**src/rtl/cu_pkg.sv**
```systemverilog
// Shared types for the processor control unit: opcodes, FSM state encodings, ALU selects.
// The CU_JUMP_EN macro adds the JMP opcode and the JMP/JWAIT states.
package cu_pkg;

  localparam int IR_W = 16;

  typedef enum logic [3:0] {
    OP_NOOP  = 4'h0,
    OP_LOAD  = 4'h1,
    OP_STORE = 4'h2,
    OP_ADD   = 4'h3,
    OP_SUB   = 4'h4,
    OP_HALT  = 4'h5,
    OP_JMP   = 4'h6
  } opcode_t;

  // Encodings are fixed because they are visible on state_dbg.
  typedef enum logic [3:0] {
    S_INIT   = 4'd0,
    S_FETCH  = 4'd1,
    S_DECODE = 4'd2,
    S_NOOP   = 4'd3,
    S_LOAD_A = 4'd4,
    S_LOAD_B = 4'd5,
    S_STORE  = 4'd6,
    S_ADD    = 4'd7,
    S_SUB    = 4'd8,
    S_HALT   = 4'd9
`ifdef CU_JUMP_EN
    ,
    S_JMP    = 4'd10,
    S_JWAIT  = 4'd11
`endif
  } state_t;

  localparam logic [1:0] ALU_PASS = 2'd0;
  localparam logic [1:0] ALU_ADD  = 2'd1;
  localparam logic [1:0] ALU_SUB  = 2'd2;

  // Execute state entered from DECODE; unknown opcodes fall through to NOOP.
  function automatic state_t decode_next(input logic [3:0] op);
    state_t nxt;
    nxt = S_NOOP;
    case (op)
      OP_LOAD:  nxt = S_LOAD_A;
      OP_STORE: nxt = S_STORE;
      OP_ADD:   nxt = S_ADD;
      OP_SUB:   nxt = S_SUB;
      OP_HALT:  nxt = S_HALT;
`ifdef CU_JUMP_EN
      OP_JMP:   nxt = S_JMP;
`endif
      default:  nxt = S_NOOP;
    endcase
    return nxt;
  endfunction

endpackage

```
**src/rtl/cu_fetch.sv**
```systemverilog
// Program counter (clear / load / increment, wrapping) and instruction register.
module cu_fetch
  import cu_pkg::*;
#(
  parameter int PC_W = 8
) (
  input  logic            clk,
  input  logic            reset,
  input  logic            pcClear,
  input  logic            pcInc,
  input  logic            pcLoad,
  input  logic [PC_W-1:0] pcLoadVal,
  input  logic            irLoad,
  input  logic [IR_W-1:0] irIn,
  output logic [PC_W-1:0] pc,
  output logic [IR_W-1:0] ir
);

  always_ff @(posedge clk) begin
    if (reset) begin
      pc <= '0;
      ir <= '0;
    end else begin
      if (pcClear)     pc <= '0;
      else if (pcLoad) pc <= pcLoadVal;
      else if (pcInc)  pc <= pc + PC_W'(1);
      if (irLoad) ir <= irIn;
    end
  end

endmodule

```
**src/rtl/proc_control_unit.sv**
```systemverilog
// Instruction-sequencing FSM of the 16-bit processor: fetch, decode, drive RF/dmem/ALU controls.
// Define CU_JUMP_EN to enable the JMP opcode (0x6) with its JMP/JWAIT states.
module proc_control_unit
  import cu_pkg::*;
#(
  parameter int PC_W    = 8,
  parameter int DADDR_W = 8,
  parameter int RADDR_W = 4
) (
  input  logic               clk,
  input  logic               reset,
  output logic [PC_W-1:0]    imem_addr,
  input  logic [15:0]        imem_rdata,
  output logic [DADDR_W-1:0] dmem_addr,
  output logic               dmem_wr,
  output logic               rf_wr,
  output logic [RADDR_W-1:0] rf_wr_addr,
  output logic [RADDR_W-1:0] rf_rd_addr_a,
  output logic [RADDR_W-1:0] rf_rd_addr_b,
  output logic               rf_wr_sel,
  output logic [1:0]         alu_op,
  output logic               halted,
  output logic [3:0]         state_dbg
);

  state_t          state;
  logic [PC_W-1:0] pc;
  logic [15:0]     ir;
  logic            pcClear;
  logic            pcInc;
  logic            pcLoad;
  logic            irLoad;

  always_comb begin
    pcClear = (state == S_INIT);
    pcInc   = (state == S_FETCH);
    irLoad  = (state == S_FETCH);
`ifdef CU_JUMP_EN
    pcLoad  = (state == S_JMP);
`else
    pcLoad  = 1'b0;
`endif
  end

  cu_fetch #(.PC_W(PC_W)) u_fetch (
    .clk       (clk),
    .reset     (reset),
    .pcClear   (pcClear),
    .pcInc     (pcInc),
    .pcLoad    (pcLoad),
    .pcLoadVal (ir[PC_W-1:0]),
    .irLoad    (irLoad),
    .irIn      (imem_rdata),
    .pc        (pc),
    .ir        (ir)
  );

  always_ff @(posedge clk) begin
    if (reset) begin
      state <= S_INIT;
    end else begin
      case (state)
        S_INIT:   state <= S_FETCH;
        S_FETCH:  state <= S_DECODE;
        S_DECODE: state <= decode_next(ir[15:12]);
        S_LOAD_A: state <= S_LOAD_B;
        S_HALT:   state <= S_HALT;
`ifdef CU_JUMP_EN
        S_JMP:    state <= S_JWAIT;
        S_JWAIT:  state <= S_FETCH;
`endif
        default:  state <= S_FETCH;
      endcase
    end
  end

  // Write strobes are masked by reset so an in-flight instruction never commits on a reset edge.
  always_comb begin
    imem_addr    = pc;
    dmem_addr    = ir[11:4];
    rf_wr_addr   = ir[3:0];
    rf_rd_addr_a = (state == S_STORE) ? ir[3:0] : ir[11:8];
    rf_rd_addr_b = ir[7:4];
    rf_wr        = !reset && (state == S_LOAD_B || state == S_ADD || state == S_SUB);
    dmem_wr      = !reset && (state == S_STORE);
    rf_wr_sel    = (state == S_LOAD_B);
    alu_op       = ALU_PASS;
    if (state == S_ADD) alu_op = ALU_ADD;
    if (state == S_SUB) alu_op = ALU_SUB;
    halted       = (state == S_HALT);
    state_dbg    = state;
  end

endmodule

```
**config.mk**
```make
export PLATFORM = ihp-sg13g2
export DESIGN_NAME = proc_control_unit
export DESIGN_NICKNAME = d
export VERILOG_FILES = /design/src/rtl/cu_pkg.sv /design/src/rtl/cu_fetch.sv /design/src/rtl/proc_control_unit.sv
export SDC_FILE = /design/constraint.sdc
export NUM_CORES = 1
export LEC_CHECK = 0
export BUFFER_PORTS_ARGS = -buffer_cell sg13g2_buf_2
export CAP_MARGIN = 20
export CELL_PAD_IN_SITES_DETAIL_PLACEMENT = 1
export CELL_PAD_IN_SITES_GLOBAL_PLACEMENT = 2
export CORE_MARGIN = 30
export CORE_UTILIZATION = 34
export DETAILED_ROUTE_END_ITERATION = 12
export PLACE_DENSITY_LB_ADDON = 0.08
export SYNTH_ARGS = -nofsm -noshare
export SYNTH_HDL_FRONTEND = slang
export SYNTH_SLANG_ARGS = --single-unit
```
**constraint.sdc**
```tcl
create_clock -name clk -period 2.2 [get_ports clk]
set_clock_uncertainty 0.1 [all_clocks]
set_input_delay 0.11 -clock clk [delete_from_list [all_inputs] [get_ports clk]]
set_output_delay 0.11 -clock clk [all_outputs]
set_load 0.005 [all_outputs]
```
**ihp-sg13g2_excerpts/config.mk**
```make
# Some lines of ihp-sg13g2/config.mk
# A value set with ?= is a default, which the design's own settings replace.
export DONT_USE_CELLS += \
sg13g2_lgcp_1 \
sg13g2_sighold \
sg13g2_slgcp_1 \
sg13g2_dfrbp_2
export IO_PLACER_V ?= Metal2
export IO_PLACER_H ?= Metal3
export CORE_MARGIN ?= 17.5
export PLACE_DENSITY ?= 0.65
export MIN_ROUTING_LAYER    ?= Metal2
export MAX_ROUTING_LAYER    ?= Metal5
```
**ihp-sg13g2_excerpts/tech.lef**
```lef
# Some lines of ihp-sg13g2/lef/sg13g2_tech.lef
LAYER Metal2
  TYPE ROUTING ;
  DIRECTION VERTICAL ;
  PITCH 0.48 ;
  WIDTH 0.20 ;
END Metal2
LAYER Metal3
  TYPE ROUTING ;
  DIRECTION HORIZONTAL ;
  PITCH 0.42 ;
  WIDTH 0.20 ;
END Metal3
LAYER Metal4
  TYPE ROUTING ;
  DIRECTION VERTICAL ;
  PITCH 0.48 ;
  WIDTH 0.20 ;
END Metal4
LAYER Metal5
  TYPE ROUTING ;
  DIRECTION HORIZONTAL ;
  PITCH 0.42 ;
  WIDTH 0.20 ;
END Metal5
# Some lines of ihp-sg13g2/lef/sg13g2_stdcell.lef
SITE CoreSite
  CLASS CORE ;
  SIZE 0.48 BY 3.78 ;
END CoreSite
```
**ihp-sg13g2_excerpts/setRC.tcl**
```tcl
# Some lines of ihp-sg13g2/setRC.tcl
# kohm/um and pF/um, for estimates until the routed wires are extracted.
set_layer_rc -layer Metal2 -resistance 2.53519E-03 -capacitance 1.69121E-04
set_layer_rc -layer Metal3 -resistance 1.54329E-03 -capacitance 1.82832E-04
set_layer_rc -layer Metal4 -resistance 6.31424E-04 -capacitance 1.66454E-04
set_layer_rc -layer Metal5 -resistance 6.84051E-04 -capacitance 8.57431E-05
set_wire_rc -signal -resistance 2.07259E-03 -capacitance 1.73072E-04
set_wire_rc -clock -resistance 2.48603E-03 -capacitance 1.44812E-04
```
**ihp-sg13g2_excerpts/cells.lib**
```liberty
/* An excerpt, not the whole library; the values are those that the flow read. It holds, for a
   selection of cell families, the type with the most total area after synthesis of run 1. Some
   cells of the worst setup path after layout of run 1 are included. Delay tables are given for some
   arcs of that path. Of an arc's conditions, only those that set its delay on the path are kept.
   The other tables are samples, cut to their first index points. Other cells, attributes and tables
   are omitted. */
/* ihp-sg13g2/lib/sg13g2_stdcell_typ_1p20V_25C.lib */
library (sg13g2_stdcell_typ_1p20V_25C) {
  delay_model : table_lookup;
  capacitive_load_unit (1,pf);
  leakage_power_unit : "1pW";
  time_unit : "1ns";
  voltage_unit : "1V";
  nom_temperature : 25;
  nom_voltage : 1.2;
  operating_conditions (sg13g2_stdcell_typ_1p20V_25C) {
    process : 1;
    temperature : 25;
    voltage : 1.2;
  }
  lu_table_template (TIMING_DELAY_7x7ds1) {
    variable_1 : input_net_transition;
    variable_2 : total_output_net_capacitance;
  }
  power_lut_template (passive_POWER_7x1ds1) {
    variable_1 : input_transition_time;
  }
  cell (sg13g2_a21oi_2) {
    area : 14.5152;
    cell_leakage_power : 228.946;
    pin (Y) {
      direction : "output";
      function : "!((A1*A2)+B1)";
    }
    pin (A1) {
      direction : "input";
      capacitance : 0.00581304;
    }
    pin (A2) {
      direction : "input";
      capacitance : 0.00608028;
    }
    pin (B1) {
      direction : "input";
      capacitance : 0.00564011;
    }
  }
  cell (sg13g2_buf_1) {
    area : 7.2576;
    cell_leakage_power : 110.317;
    pin (X) {
      direction : "output";
      function : "A";
    }
    pin (A) {
      direction : "input";
      capacitance : 0.00226339;
    }
  }
  cell (sg13g2_dfrbpq_1) {
    area : 48.9888;
    cell_leakage_power : 510.516;
    pin (Q) {
      direction : "output";
      function : "IQ";
    }
    pin (CLK) {
      direction : "input";
      capacitance : 0.00276968;
      internal_power () {
        rise_power (passive_POWER_7x1ds1) {
          index_1 ("0.0186, 0.0966");
          values ( \
            "0.0110468, 0.0106605" \
          );
        }
      }
    }
    pin (D) {
      direction : "input";
      capacitance : 0.00141962;
    }
    pin (RESET_B) {
      direction : "input";
      capacitance : 0.00508666;
    }
    ff (IQ,IQN) {
      clear : "RESET_B'";
      clocked_on : "CLK";
      next_state : "D";
    }
  }
  cell (sg13g2_mux2_1) {
    area : 18.144;
    pin (X) {
      direction : "output";
      function : "(!S*A0)+(S*A1)";
      timing () {
        related_pin : "S";
        timing_sense : negative_unate;
        timing_type : combinational;
        when : "(A0 * !A1)";
        cell_rise (TIMING_DELAY_7x7ds1) {
          index_1 ("0.0186, 0.0966, 0.174, 0.3294, 0.6408, 1.263, 2.5074");
          index_2 ("0.001, 0.0234, 0.039, 0.0648, 0.108, 0.18, 0.3");
          values ( \
            "0.115562, 0.184804, 0.228487, 0.300162, 0.420002, 0.619189, 0.950864", \
            "0.148863, 0.218209, 0.261906, 0.333675, 0.453421, 0.652689, 0.984593", \
            "0.169573, 0.238893, 0.282511, 0.354227, 0.473924, 0.673092, 1.00505", \
            "0.198968, 0.268352, 0.312032, 0.383808, 0.503451, 0.702602, 1.03451", \
            "0.239616, 0.309238, 0.352924, 0.424786, 0.544443, 0.743686, 1.07545", \
            "0.291374, 0.361519, 0.405289, 0.477068, 0.596893, 0.796155, 1.12786", \
            "0.354329, 0.426147, 0.46997, 0.541779, 0.661602, 0.861093, 1.19323" \
          );
        }
      }
    }
    pin (A0) {
      direction : "input";
      capacitance : 0.00278055;
    }
    pin (A1) {
      direction : "input";
      capacitance : 0.00288461;
    }
    pin (S) {
      direction : "input";
      capacitance : 0.00505031;
    }
  }
  cell (sg13g2_nand2_1) {
    area : 7.2576;
    cell_leakage_power : 81.2456;
    pin (Y) {
      direction : "output";
      function : "!(A*B)";
    }
    pin (A) {
      direction : "input";
      capacitance : 0.00288593;
    }
    pin (B) {
      direction : "input";
      capacitance : 0.00297812;
    }
  }
  cell (sg13g2_nand2_2) {
    area : 10.8864;
    pin (Y) {
      direction : "output";
      function : "!(A*B)";
      timing () {
        related_pin : "B";
        timing_sense : negative_unate;
        timing_type : combinational;
        cell_fall (TIMING_DELAY_7x7ds1) {
          index_1 ("0.0186, 0.0966, 0.174, 0.3294, 0.6408, 1.263, 2.5074");
          index_2 ("0.001, 0.0468, 0.078, 0.1296, 0.216, 0.36, 0.6");
          values ( \
            "0.0335398, 0.133185, 0.199677, 0.309473, 0.493418, 0.799786, 1.31017", \
            "0.0573555, 0.170153, 0.237361, 0.347459, 0.53152, 0.838136, 1.34871", \
            "0.0707263, 0.201703, 0.271956, 0.383336, 0.567648, 0.874229, 1.38559", \
            "0.0874377, 0.253501, 0.332187, 0.450887, 0.638709, 0.946017, 1.45676", \
            "0.109149, 0.33448, 0.431088, 0.567201, 0.771483, 1.08904, 1.60204", \
            "0.141235, 0.454795, 0.580609, 0.752435, 0.993675, 1.34648, 1.8855", \
            "0.190172, 0.620193, 0.797667, 1.02807, 1.33693, 1.76615, 2.37824" \
          );
        }
      }
    }
    pin (A) {
      direction : "input";
      capacitance : 0.00559162;
    }
    pin (B) {
      direction : "input";
      capacitance : 0.00571313;
    }
  }
}
```
# Word level (Yosys, flattened, before mapping)
# Cells that the tools add are included.
# op_classes
n_mux	5
n_addsub	1
n_reduce_logical	7
eq_ne	13
# op_table
cell	count
== test 4 x 3 -> 1 bit (second input constant)	6
one-hot mux 4 bit (5 select lines)	1
one-hot mux 4 bit (4 select lines)	1
== test 4 x 2 -> 1 bit (second input constant)	3
adder 8 x 1 -> 8 bit (second input constant)	1
== test 4 x 1 -> 1 bit (second input constant)	2
== test 4 bit (second input constant)	2
logical NOT 4 bit	1
two-way mux 4 bit	1
logical AND 1 bit	2
logical OR 1 bit	2
two-way mux 2 bit	1
OR reduction 2 bit	1
logical NOT 1 bit	1
two-way mux 1 bit	1
# totals
elab_cells	29
output_inout_bits	38
reg_bits	28

# Logic depth before layout (Yosys ltp)
# Gate-level depths: netlist of run 1.
# logic_depth
ltp_word	4
depth_mapped	6
mapped_depth_nobuf	4

# By module
# Synthesis of run 1 repeated with hierarchy kept, for this count alone.
# hier_totals
hier_cells	170
area_unflattened_um2	2714.3
# modules_own_cells
mod	n_inst	cells_per_inst	area_each_um2
cu_fetch	1	119	2043.0
proc_control_unit	1	51	671.3

# Least setup slack after synthesis of run 1
# OpenSTA, ideal clock, no wires.
# synth_path
path_type	reg2reg
from	register state[3] (netlist: state_dbg[3])
to	register u_fetch.ir[10]
stages_incl_launch_ff	7
t_required_ps	1973
path_slack_ps	1180
period_less_slack_ps	1020
arrival_time_ps	793
path_buffers	2
cell_sequence	dfrbpq_1 -> or2_1 -> buf_4 -> nor2_2 -> buf_8 -> nand2_2 -> a21oi_2
# synth_via
elab_chain_len	1
# synth_lines
item	line	rtl
start: declaration	proc_control_unit.sv:26	state_t state;
start signal: assignment	proc_control_unit.sv:65	S_DECODE: state <= decode_next(ir[15:12]);
== test 4 x 1 -> 1 bit	proc_control_unit.sv:37	irLoad = (state == S_FETCH);
end signal: assignment	cu_fetch.sv:27	if (irLoad) ir <= irIn;
end: declaration	cu_fetch.sv:16	output logic [IR_W-1:0] ir
# Every way passes these cells.
# A chain may end at the register's enable or synchronous reset.

# Worst setup path in the final report of run 1
# layout_path
from	register state[0] (netlist: state_dbg[0])
to	output port rf_rd_addr_a[1]
# layout_via
elab_chain_len	2
# layout_lines
item	line	rtl
== test 4 x 3 -> 1 bit	proc_control_unit.sv:82	rf_rd_addr_a = (state == S_STORE) ? ir[3:0] : ir[11:8];
two-way mux 4 bit	proc_control_unit.sv:82	
end: declaration	proc_control_unit.sv:18	output logic [RADDR_W-1:0] rf_rd_addr_a,
# Every way passes these cells.

# Use of the excerpt's cells after synthesis of run 1
# synth_cell_usage
cell	count	total_area_um2
dfrbpq_1	28	1371.7
nand2_1	25	181.4
buf_1	19	137.9
a21oi_2	9	130.6
nand2_2	11	119.8
mux2_1	4	72.6
other types (23)	73	729.3
total	169	2743.3

# Cell delays on the worst setup path of the routed design of run 1
# Extracted parasitics: loads include the wires, and delays are computed at the effective capacitance, not at the whole load.
# layout_launch
path_type	reg2out
launch_clock_arrival_ns	0.1985
# layout_path_arcs
cell	pins	edges	wire_delay_in_ns	input_transition_ns	fanout	output_load_pF	cell_delay_ns
dfrbpq_1	CLK->Q	rise->fall	0.0000	0.0536	2	0.0082	0.1888
buf_1	A->X	fall->fall	0.0001	0.0342	8	0.0354	0.1412
nor2b_1	A->Y	fall->rise	0.0006	0.1148	4	0.0200	0.1884
nand2_2	B->Y	rise->fall	0.0002	0.1880	5	0.0387	0.1818
mux2_1	S->X	fall->rise	0.0007	0.1625	1	0.0070	0.1852
buf_2	A->X	rise->rise	0.0001	0.0467	1	0.0146	0.0903
# layout_path_end
arrival_time_ns	1.1762
t_required_ns	1.9900
path_slack_ns	0.8138

==> results.md, run 1 <==
- CTS Hold Bufs: 17
- Drt drc: 0
- Setup violators final: 0
- Io pins: 56
- Max-fanout violation count: 0
- Crit path kind: flop to primary output
- Setup slack at placement: between 800 and 900 ps
- Antenna Diode Count: 0
- Post-synthesis compound-gate area fraction: roughly a tenth
- Hold Path Class: flop to flop
- Total number of yosys warnings: 1
- WL Metal2: 4.17 mm
- Yosys cell types: 29
- Initial antenna violation count: 0
- RD Place Congestion: 0.511
- Startpoint Class: flop
- Metal4 wire length: 10 µm
- Vias per inst: 4.93
- Hold WS: 214 ps
- Max Cap Viol: 0
- Final #Nets: 279
- Synthesis-stage register bit count: 28
- Final WS setup: 814 ps
- Post CTS Setup Buffer Count: 0
- Post-Syn Area: 2740 µm²
- RR Startpoint: state_dbg[0]$_SDFF_PP0_
- Critical-path maximum fanout: 8
- Critical Path Sink: rf_rd_addr_a[1]
- Clock Power Share: between 10% and 20%
- Initial core utilization: approximately 35%
- Clock-pin transition on the worst setup and hold timing paths: about 50 ps
- Wire length per cell: 26.7 µm
- TritonCTS Sinks: 28
- Multiplexer area fraction after synthesis: 2.65%
- Worst skew pair latency: about 200 ps
- Worst R2R End: u_fetch.ir[6]$_SDFFE_PP0P_
- Chip Width: between 100 and 150 µm
- Post-DP HPWL: about 5.6 mm
- CP Data Arrival Time: ~1200 ps
- Largest net degree at the start of global routing: 9
- Antenna Nets Post-Route: 0
- Vias in the first global route: 1401
- Worst Tran Pin Value: 241 ps
- Part of the power in registers: 67.3%
- Die height: 150 µm
- Simple-Gate Fraction of Synth Area: roughly a quarter
- Row cnt: 23
- Tmin final: 1390 ps
- Iter 0 DRT Violations: between 80 and 90
- Pleak: ~250 nW
- Sequential fraction of the synthesis area: 50.0%
- # resized after CTS: 0
- Worst EP required: 1990 ps
- Overflow after GRT: 0
- Achievable Freq: approximately 0.7 GHz
- CTS tree: done
- Pwr Total: ~0.0011 W
- DIE AREA: approximately 22000 µm²
- Final hold vios: 0
- Combinational power share: 15.7%
- Cell count after synthesis: 169
- Xor-xnor portion of the synthesized cell area: 4.76%
- Worst reg-to-reg setup slack: 850 ps
- Share of post-route cells with drive strength above 1: 32.0%
- Status: completed
- Normalized max-slew margin: around nine tenths
- Core area: 7760 µm²
- Fin crit share: 63.0%
- Final Util: 47.2%
- Crit path cell chain: buf_1 -> nor2b_1 -> nand2_2 -> mux2_1 -> buf_2
- Max Slew Vio Count: 0
- Largest family of logic cells by synthesized area: simple AND/OR/NAND/NOR gates
- Nature of the critical path endpoint: primary output
- I/O Buffers: 55
- All-Layer GR Usage: 4.19%
- RSZ-0062 raised after global routing: false
- Slowest CP cell: dfrbpq_1
- Setup_tns: 0 ps
- DRT Pass-1 Iters: 2
- Peak VDD IR: approximately 1.8 mV
- Metal3 routed WL: 2.73 mm
- Pwr dens: 305 nW/µm²
- Tapcells: 0
- Net Sw Frac: roughly 20%
- Psw: about 0.00022 W
- Clock buffer count from CTS: 5
- Internal power: ~0.00090 W
- Reg2Reg Depth: 6
- Layout area overhead: 33.5%
- Global-route wire length before repair: between 10 and 15 mm
- Root buf cell: buf_4
- Worst Setup SP: state_dbg[0]$_SDFF_PP0_
- H-tree depth: 2
- Routed WL: approximately 6.9 mm
- DR vias: 1277
- CP max stage delay: 190 ps
- CTS max path bufs: 2
- Mean post-synth cell area: ~16 µm²
[critical path, delay by kind of cell, from the launching register on]
family | cells | cell delay [ps]
and+or+nand+nor | 2 | 370
buffers and inverters | 2 | 230
DFF | 1 | 190
muxes | 1 | 190
[synth_stat cells]
| cell | count | share of area (%) |
|---|---|---|
| nand2_2 | 11 | 4.4 |
| xor2_1 | 4 | 2.1 |
| dfrbpq_1 | 28 | 50 |
| o21ai_1 | 3 | 0.99 |
| a21oi_1 | 9 | 3.0 |
| nor4_1 | 6 | 2.4 |
| buf_1 | 19 | 5.0 |
| nand4_1 | 3 | 1.2 |
| xnor2_1 | 5 | 2.6 |
| and2_1 | 2 | 0.66 |
| tiehi | 1 | 0.26 |
| nor2_1 | 13 | 3.4 |
| nand3_1 | 2 | 0.66 |
| nor2_2 | 1 | 0.40 |
| buf_2 | 1 | 0.33 |
| and3_1 | 1 | 0.46 |
| nor3_1 | 7 | 2.3 |
| nand2b_1 | 1 | 0.33 |
| inv_1 | 3 | 0.60 |
| a21oi_2 | 9 | 4.8 |
| nand2_1 | 25 | 6.6 |
| mux2_1 | 4 | 2.6 |
| nand2b_2 | 1 | 0.53 |
| nor2b_1 | 2 | 0.66 |
| or2_1 | 3 | 0.99 |
| a22oi_1 | 2 | 0.79 |
| nor2b_2 | 1 | 0.46 |
| buf_8 | 1 | 0.86 |
| buf_4 | 1 | 0.53 |
[registers in the layout (all words and copies together), names as in the netlist]
name,flops
u_fetch.pc,8
u_fetch.ir,16
state_dbg,4
[worst min-delay path by stage]
stage,slack [ps],to,cells past startpoint,start
after global routing,230,u_fetch.ir[5]$_SDFFE_PP0P_,2,u_fetch.ir[5]$_SDFFE_PP0P_
after detailed placement,170,state_dbg[1]$_SDFF_PP0_,2,reset
after floorplan,70,state_dbg[0]$_SDFF_PP0_,1,reset
final,210,u_fetch.ir[2]$_SDFFE_PP0P_,2,u_fetch.ir[2]$_SDFFE_PP0P_
after global placement,170,state_dbg[1]$_SDFF_PP0_,2,reset
after CTS,220,u_fetch.ir[2]$_SDFFE_PP0P_,2,u_fetch.ir[2]$_SDFFE_PP0P_
[cell type report]
class | count | area [µm²]
Clock buffer | 5 | 72.6
Fill cell | 551 | 4100
Inverter | 3 | 16.3
Multi-Input combinational cell | 115 | 1160
Sequential cell | 28 | 1370
Tie cell | 28 | 203
Timing Repair Buffer | 80 | 835
[power groups by stage]
stage	Clock, W	Combinational [W]	Sequential [W]
after floorplan	0	0.000104	0.000756
final	0.000190	0.000175	0.000751
after CTS	0.000199	0.000180	0.000751
after detailed placement	0	0.000160	0.000761
after global placement	0	0.000155	0.000760
after global routing	0.000214	0.000195	0.000753
[cells by family (layout without fill, tap and decap cells)]
kind of cell | after synthesis | after routing
other | 1 | 28
AND/OR/NAND/NOR | 79 | 79
flip-flops | 28 | 28
XOR/XNOR | 9 | 9
AO/OA/AOI/OAI | 23 | 23
buffers and inverters | 25 | 88
multiplexers | 4 | 4
[cell usage in the layout, fill, tap and decap left out, drive strengths merged, types with 4 or more instances in the layout]
cell type	count
a21oi	18
buf	68
dfrbpq	28
dlygate4sd3	17
mux2	4
nand2	36
nor2	14
nor3	7
nor4	6
tiehi	28
xnor2	5
xor2	4
[routing by layer]
metal   vias up  part of all wire (%)  GRT usage [%]
Metal5        -                     0              0
Metal2      554                    60           11.1
Metal1      721                     -              -
Metal4        0                  0.14              0
Metal3        2                    40           6.26
[stage by stage]
stage               instances  area, µm²
CTS                       259       3660
global route              259       3660
finish                    259       3660
floorplan                 196       2940
global placement          237       3310
detailed placement        237       3310
No activity file was read; power rests on OpenSTA's default activity.
==> inputs of run 2 (changes only) <==
- CORE_UTILIZATION: 34 -> 32
- clock period: 2.2 -> 1.4 ns (I/O delays scaled with it)
==> results.md, run 2 (same netlist as run 1, synthesis figures left out) <==
- Status: completed (unchanged)
- Hold WS: 221 ps (was 214 ps)
- Iter 0 DRT Violations: 66 (was 83)
- Nature of the critical path endpoint: flop (was primary output)
- Most flops, register: u_fetch.ir (unchanged)
- RD Place Congestion: 0.526 (was 0.511)
- Largest net degree at the start of global routing: 9 (unchanged)
- Slowest CP cell: dlygate4sd3_1 (was dfrbpq_1)
- TritonCTS Sinks: 28 (unchanged)
- Initial antenna violation count: 0 (unchanged)
- Hold Path Class: flop to flop (unchanged)
- Antenna Diode Count: 0 (unchanged)
- DR vias: 1303 (was 1277)
- Metal3 routed WL: 3.01 mm (was 2.73 mm)
- Reg2Reg Depth: 5 (was 6)
- Beginning of the worst hold path: u_fetch.ir[0]$_SDFFE_PP0P_ (was u_fetch.ir[2]$_SDFFE_PP0P_)
- Metal3 GRT Util: 6.37% (was 6.26%)
- Drt drc: 0 (unchanged)
- Wire length per cell: 27.3 µm (was 26.7 µm)
- RSZ-0062 raised after global routing: false (unchanged)
- Metal2 global-route usage: 10.1% (was 11.1%)
- Vias per inst: 5.01 (was 4.93)
- Peak VDD IR: 7.69 mV (was 1.76 mV)
- Worst Hold End: u_fetch.ir[0]$_SDFFE_PP0P_ (was u_fetch.ir[2]$_SDFFE_PP0P_)
- Achievable Freq: 0.754 GHz
- Overflow after GRT: 0 (unchanged)
- Max Cap Viol: 0 (unchanged)
- Root buf cell: buf_4 (unchanged)
- Worst reg-to-reg setup slack: 70 ps (was 850 ps)
- Critical-path maximum fanout: 8 (unchanged)
- Worst R2R End: u_fetch.ir[14]$_SDFFE_PP0P_ (was u_fetch.ir[6]$_SDFFE_PP0P_)
- CTS max path bufs: 2 (unchanged)
- Routed WL: 7.10 mm (was 6.91 mm)
- CP max stage delay: 360 ps (was 190 ps)
- Global routing usage on Metal4: 0.173% (was 0%)
- Metal4 wire length: 104 µm (was 10 µm)
- Post-DP HPWL: 5.75 mm (was 5.65 mm)
- Worst Tran Pin Value: 236 ps (was 241 ps)
- Clock-pin transition on the worst setup and hold timing paths: 50 ps (about the same)
- Crit path kind: flop to flop (was flop to primary output)
- Startpoint Class: flop (unchanged)
- Most used routing layer: Metal2 (unchanged)
- Most frequent cells in the layout: 56 x buf_2, 28 x dfrbpq_1, 28 x tiehi (was 55 x buf_2, 28 x dfrbpq_1, 28 x tiehi)
- Antenna Nets Post-Route: 0 (unchanged)
- Pleak: 292 nW (was 252 nW)
- Tapcells: 0 (unchanged)
- Row cnt: 24 (was 23)
- Max-fanout violation count: 0 (unchanged)
- DRT Pass-1 Iters: 4 (was 2)
- CP Data Arrival Time: 1310 ps (was 1180 ps)
- DIE AREA: 23300 µm² (was 22400 µm²)
- WL Metal2: 3.99 mm (was 4.17 mm)
- Min-Delay Path Depth: 2 (unchanged)
- Initial core utilization: 32.8% (was 35.3%)
- Leading cell type in the layout, fill and taps excluded: buf_2 (unchanged)
- H-tree depth: 2 (unchanged)
- Worst skew pair latency: 200 ps (about the same)
- Final #Nets: 280 (was 279)
- Layout fillers: 596 (was 551)
- Layout area overhead: 34.3% (was 33.5%)
- Chip Width: 153 µm (was 150 µm)
- RR Startpoint: state_dbg[3]$_SDFF_PP0_ (was state_dbg[0]$_SDFF_PP0_)
- Max reg flops: 16 (unchanged)
- Fin crit share: 94.7%
- Global-route wire length before repair: 10.3 mm (was 10.1 mm)
- Worst EP required: 1390 ps (was 1990 ps)
- Normalized max-slew margin: 90.6% (was 90.4%)
- Pwr dens: 479 nW/µm² (was 305 nW/µm²)
- All-Layer GR Usage: 4.06% (was 4.19%)
- Max Slew Vio Count: 0 (unchanged)
- Share of post-route cells with drive strength above 1: 33.5% (was 32.0%)
- Final hold vios: 0 (unchanged)
- Tmin final: 1330 ps
- I/O Buffers: 55 (unchanged)
- Clock buffer count from CTS: 5 (unchanged)
- Io pins: 56 (unchanged)
- Setup violators final: 0 (unchanged)
- Die height: 153 µm (was 150 µm)
- CTS tree: done (unchanged)
- Crit path cell chain: or2_1 -> nor2_2 -> nand2_2 -> a21oi_2 -> dlygate4sd3_1 (was buf_1 -> nor2b_1 -> nand2_2 -> mux2_1 -> buf_2)
- Core area: 8360 µm² (was 7760 µm²)
- Setup_tns: 0 ps (unchanged)
- Vias in the first global route: 1423 (was 1401)
[run 2: changes by cell type in the layout (fill, tap and decap cells not counted), sizes merged]
| cell | delta |
|---|---|
| buf | +1 |
[run 2: metrics by stage]
step                util (%)  worst slack (ps)  instance area [µm²]  cells  power [W]
global placement        39.6               217                 3310    237    0.00144
floorplan                  -               380                 2940    196    0.00135
detailed placement      39.6               186                 3310    237    0.00145
global route            44.1            0.0496                 3690    260    0.00184
CTS                     43.8              8.61                 3660    259    0.00178
finish                  44.1              73.7                 3690    260    0.00177
[run 2: how the worst max path moves through the flow]
stage	startpoint	endpoint	depth (start not counted)	slack (ps)
global placement	u_fetch.pc[0]$_SDFFE_PP0P_	u_fetch.pc[7]$_SDFFE_PP0P_	4	220
floorplan	state_dbg[3]$_SDFF_PP0_	u_fetch.ir[10]$_SDFFE_PP0P_	6	380
CTS	state_dbg[0]$_SDFF_PP0_	rf_rd_addr_a[1]	5	9
global route	state_dbg[3]$_SDFF_PP0_	u_fetch.ir[14]$_SDFFE_PP0P_	5	0.05
detailed placement	state_dbg[3]$_SDFF_PP0_	u_fetch.ir[3]$_SDFFE_PP0P_	5	190
finish	state_dbg[3]$_SDFF_PP0_	u_fetch.ir[14]$_SDFFE_PP0P_	5	70
[run 2: routing by layer]
layer	vias up	share of wire (%)
Metal2	573	56
Metal5	-	0
Metal3	7	42
Metal4	0	1.5
Metal1	723	-
[run 2: where the power goes]
group / total (W) / switching (W) / internal (W)
registers: 0.00118 / 0.0000368 / 0.00115
logic: 0.000277 / 0.000144 / 0.000133
clock network: 0.000307 / 0.000174 / 0.000133
[run 2: layout make-up]
type | instances | area [µm²] | area share [%]
tie cells | 28 | 203 | 5.51
repair buffers | 81 | 851 | 23.1
multi-input cells | 115 | 1170 | 31.8
flip-flops and latches | 28 | 1370 | 37.2
clock buffers | 5 | 72.6 | 1.97
inverters | 3 | 16.3 | 0.443
[run 2: what timing repair did]
action                                  in CTS  in global routing
resized for setup                            0                  2
endpoints found under the setup margin       0                  5
hold buffers                                17                  0
setup buffers                                0                  1
hold endpoints to repair                    16                  0
[run 2: worst max-delay path, delay by kind of cell (launching register included)]
kind	cells	cell delay [ps]
AOI/OAI and AO/OA	1	50
DFF	1	250
and+or+nand+nor	3	450
buffers and inverters	1	360
==> inputs of run 3 (changes only) <==
- ABC_AREA: default -> 1
- CORE_UTILIZATION: 32 -> 30
==> results.md, run 3 <==
- Combinational power share: 28.1% (was 15.7%)
- Root buf cell: buf_4 (unchanged)
- Setup violators final: 0 (unchanged)
- Tapcells: 0 (unchanged)
- Nature of the critical path endpoint: primary output (was flop)
- Hold Path Class: flop to flop (unchanged)
- Post-DP HPWL: 5.15 mm (was 5.75 mm)
- Chip Width: 153 µm (about the same)
- Max-fanout violation count: 0 (unchanged)
- Core area: 8400 µm² (was 8360 µm²)
- DRT Pass-1 Iters: 4 (unchanged)
- Post-synthesis compound-gate area fraction: 18.0% (was 9.52%)
- Leading cell type in the layout, fill and taps excluded: buf_2 (unchanged)
- Post-Syn Area: 2600 µm² (was 2740 µm²)
- Clock buffer count from CTS: 5 (unchanged)
- DIE AREA: 23400 µm² (was 23300 µm²)
- CTS max path bufs: 2 (unchanged)
- Cell accounting for the most synthesized area: dfrbpq_1 (unchanged)
- Xor-xnor portion of the synthesized cell area: 0% (was 4.76%)
- Max Slew Vio Count: 0 (unchanged)
- Worst EP required: 1230 ps (was 1390 ps)
- Share of post-route cells with drive strength above 1: 25.5% (was 33.5%)
- Clock-pin transition on the worst setup and hold timing paths: 50 ps (about the same)
- TritonCTS Sinks: 28 (unchanged)
- Synth top cells by count: 29 x inv_1, 28 x dfrbpq_1, 26 x o21ai_1, 24 x a21oi_1, 21 x buf_1 (was 28 x dfrbpq_1, 25 x nand2_1, 19 x buf_1, 13 x nor2_1, 11 x nand2_2)
- Peak VDD IR: 4.51 mV (was 7.69 mV)
- Layout fillers: 622 (was 596)
- Sequential fraction of the synthesis area: 52.7% (was 50.0%)
- Top-count cell post-synth: inv_1 (was dfrbpq_1)
- Normalized max-slew margin: 91.5% (was 90.6%)
- Most flops, register: u_fetch.ir (unchanged)
- Final WS setup: 192 ps (was 73.7 ps)
- Max reg flops: 16 (unchanged)
- Die height: 153 µm (about the same)
- Largest family of logic cells by synthesized area: compound AO/OA/AOI/OAI gates (was simple AND/OR/NAND/NOR gates)
- Row cnt: 24 (unchanged)
- Hold WS: 200 ps (was 221 ps)
- Vias per inst: 4.79 (was 5.01)
- Ys flop type: dfrbpq_1 (unchanged)
- CTS tree: done (unchanged)
- Antenna Diode Count: 0 (unchanged)
- All-Layer GR Usage: 3.68% (was 4.06%)
- Antenna Nets Post-Route: 0 (unchanged)
- Net Sw Frac: 26.6% (was 20.1%)
- Pleak: 297 nW (was 292 nW)
- Layout area overhead: 36.3% (was 34.3%)
- Overflow after GRT: 0 (unchanged)
- RD Place Congestion: 0.527 (was 0.526)
- Setup slack at placement: 219 ps (was 186 ps)
- Wire length per cell: 22.7 µm (was 27.3 µm)
- DR vias: 1298 (was 1303)
- Tmin final: 1210 ps (was 1330 ps)
- Io pins: 56 (unchanged)
- Status: completed (unchanged)
- Fin crit share: 86.3% (was 94.7%)
- Final hold vios: 0 (unchanged)
- Largest net degree at the start of global routing: 9 (unchanged)
- Multiplexer area fraction after synthesis: 0% (was 2.65%)
- Area share of the largest cell type after synthesis: 52.7% (was 50.0%)
- Placed Cells: 249 (was 237)
- Initial antenna violation count: 0 (unchanged)
- Max Cap Viol: 0 (unchanged)
- Synthesis-stage register bit count: 28 (unchanged)
- Pwr dens: 681 nW/µm² (was 479 nW/µm²)
- Synth top area cells: dfrbpq_1 53%, o21ai_1 9.1%, a21oi_1 8.4%, inv_1 6.1%, buf_1 5.9% (was dfrbpq_1 50%, nand2_1 6.6%, buf_1 5.0%, a21oi_2 4.8%, nand2_2 4.4%)
- Psw: 0.000642 W (was 0.000355 W)
- Achievable Freq: 0.828 GHz (was 0.754 GHz)
- Most frequent cells in the layout: 56 x buf_2, 29 x inv_1, 28 x dfrbpq_1, 28 x tiehi, 26 x o21ai_1 (was 56 x buf_2, 28 x dfrbpq_1, 28 x tiehi)
- Non-filler cells in the finished layout: 271 (was 260)
- Worst Tran Pin Value: 214 ps (was 236 ps)
- Crit path kind: flop to primary output (was flop to flop)
- Setup_tns: 0 ps (unchanged)
- Total number of yosys warnings: 1 (unchanged)
- Part of the power in registers: 59.7% (was 66.9%)
- Internal power: 0.00177 W (was 0.00141 W)
- CP Data Arrival Time: 1040 ps (was 1310 ps)
- RSZ-0062 raised after global routing: false (unchanged)
- Simple-Gate Fraction of Synth Area: 16.2% (was 25.5%)
- Worst skew pair latency: 190 ps (was 200 ps)
- Final #Nets: 291 (was 280)
- Vias in the first global route: 1464 (was 1423)
- Critical-path maximum fanout: 8 (unchanged)
- Clock Power Share: 12.3% (was 17.4%)
- Initial core utilization: 31.0% (was 32.8%)
- Drt drc: 0 (unchanged)
- Iter 0 DRT Violations: 19 (was 66)
- Global-route wire length before repair: 9.60 mm (was 10.3 mm)
- Cell count after synthesis: 180 (was 169)
- I/O Buffers: 55 (unchanged)
- Yosys cell types: 20 (was 29)
- Storage element area: 1370 µm² (unchanged)
- Startpoint Class: flop (unchanged)
- Routed WL: 6.15 mm (was 7.10 mm)
- Mean post-synth cell area: 14.5 µm² (was 16.2 µm²)
- Area of the multi-input gates: 891 µm² (was 1170 µm²)
- H-tree depth: 2 (unchanged)
[run 3: cell type report]
| type | count | share of cell area, % |
|---|---|---|
| Sequential cell | 28 | 38.7 |
| Multi-Input combinational cell | 99 | 25.1 |
| Timing Repair Buffer | 81 | 23.8 |
| Tie cell | 28 | 5.73 |
| Inverter | 30 | 4.65 |
| Clock buffer | 5 | 2.05 |
[run 3: stage by stage]
step	total power (W)	cell area, µm²	utilization, %
2_1_floorplan	0.00186	2800	-
3_3_place_gp	0.00213	3200	38.0
3_5_place_dp	0.00214	3200	38.0
4_1_cts	0.00247	3550	42.2
5_1_grt	0.00259	3550	42.2
6_report	0.00242	3550	42.2
[run 3: repair_timing]
action,in CTS,in global routing
setup buffers,0,0
endpoints found under the hold margin,18,0
hold buffers,17,0
setup endpoints to repair,0,1
resized for setup,0,1
[run 3: kinds of logic after synthesis]
logic type / Yosys count
buffers and inverters: 52
AO/OA/AOI/OAI: 51
AND/OR/NAND/NOR: 48
flip-flops: 28
other: 1
[run 3: power by group through the flow]
stage | Clock, W | Sequential (W) | Combinational (W)
finish | 0.000296 | 0.00144 | 0.000678
global route | 0.000338 | 0.00146 | 0.000787
CTS | 0.000315 | 0.00144 | 0.000706
detailed placement | 0 | 0.00146 | 0.000675
global placement | 0 | 0.00146 | 0.000672
floorplan | 0 | 0.00143 | 0.000428
[run 3: path summary, 6_finish.rpt]
kind,slack (ps),to,from,cells past startpoint
worst max-delay path,190,rf_rd_addr_a[2],state_dbg[2]$_SDFF_PP0_,6
worst min-delay path,200,u_fetch.ir[6]$_SDFFE_PP0P_,u_fetch.ir[6]$_SDFFE_PP0P_,2
worst max register to register,220,u_fetch.ir[3]$_SDFFE_PP0P_,state_dbg[0]$_SDFF_PP0_,7
worst min register to register,200,u_fetch.ir[6]$_SDFFE_PP0P_,u_fetch.ir[6]$_SDFFE_PP0P_,2
[run 3: worst max-delay path: stages, from the launching register on]
cell      delay [ps]
dfrbpq_1         220
inv_1             60
nor2_1           110
nand3_1          120
buf_2            140
o21ai_1          100
buf_2            100
[run 3: routing by layer]
metal / vias up / GRT usage, % / wire length [µm]
Metal1: 747 / - / -
Metal2: 549 / 8.71 / 3240
Metal3: 2 / 6.26 / 2910
Metal4: 0 / 0 / 4
Metal5: - / 0 / 0
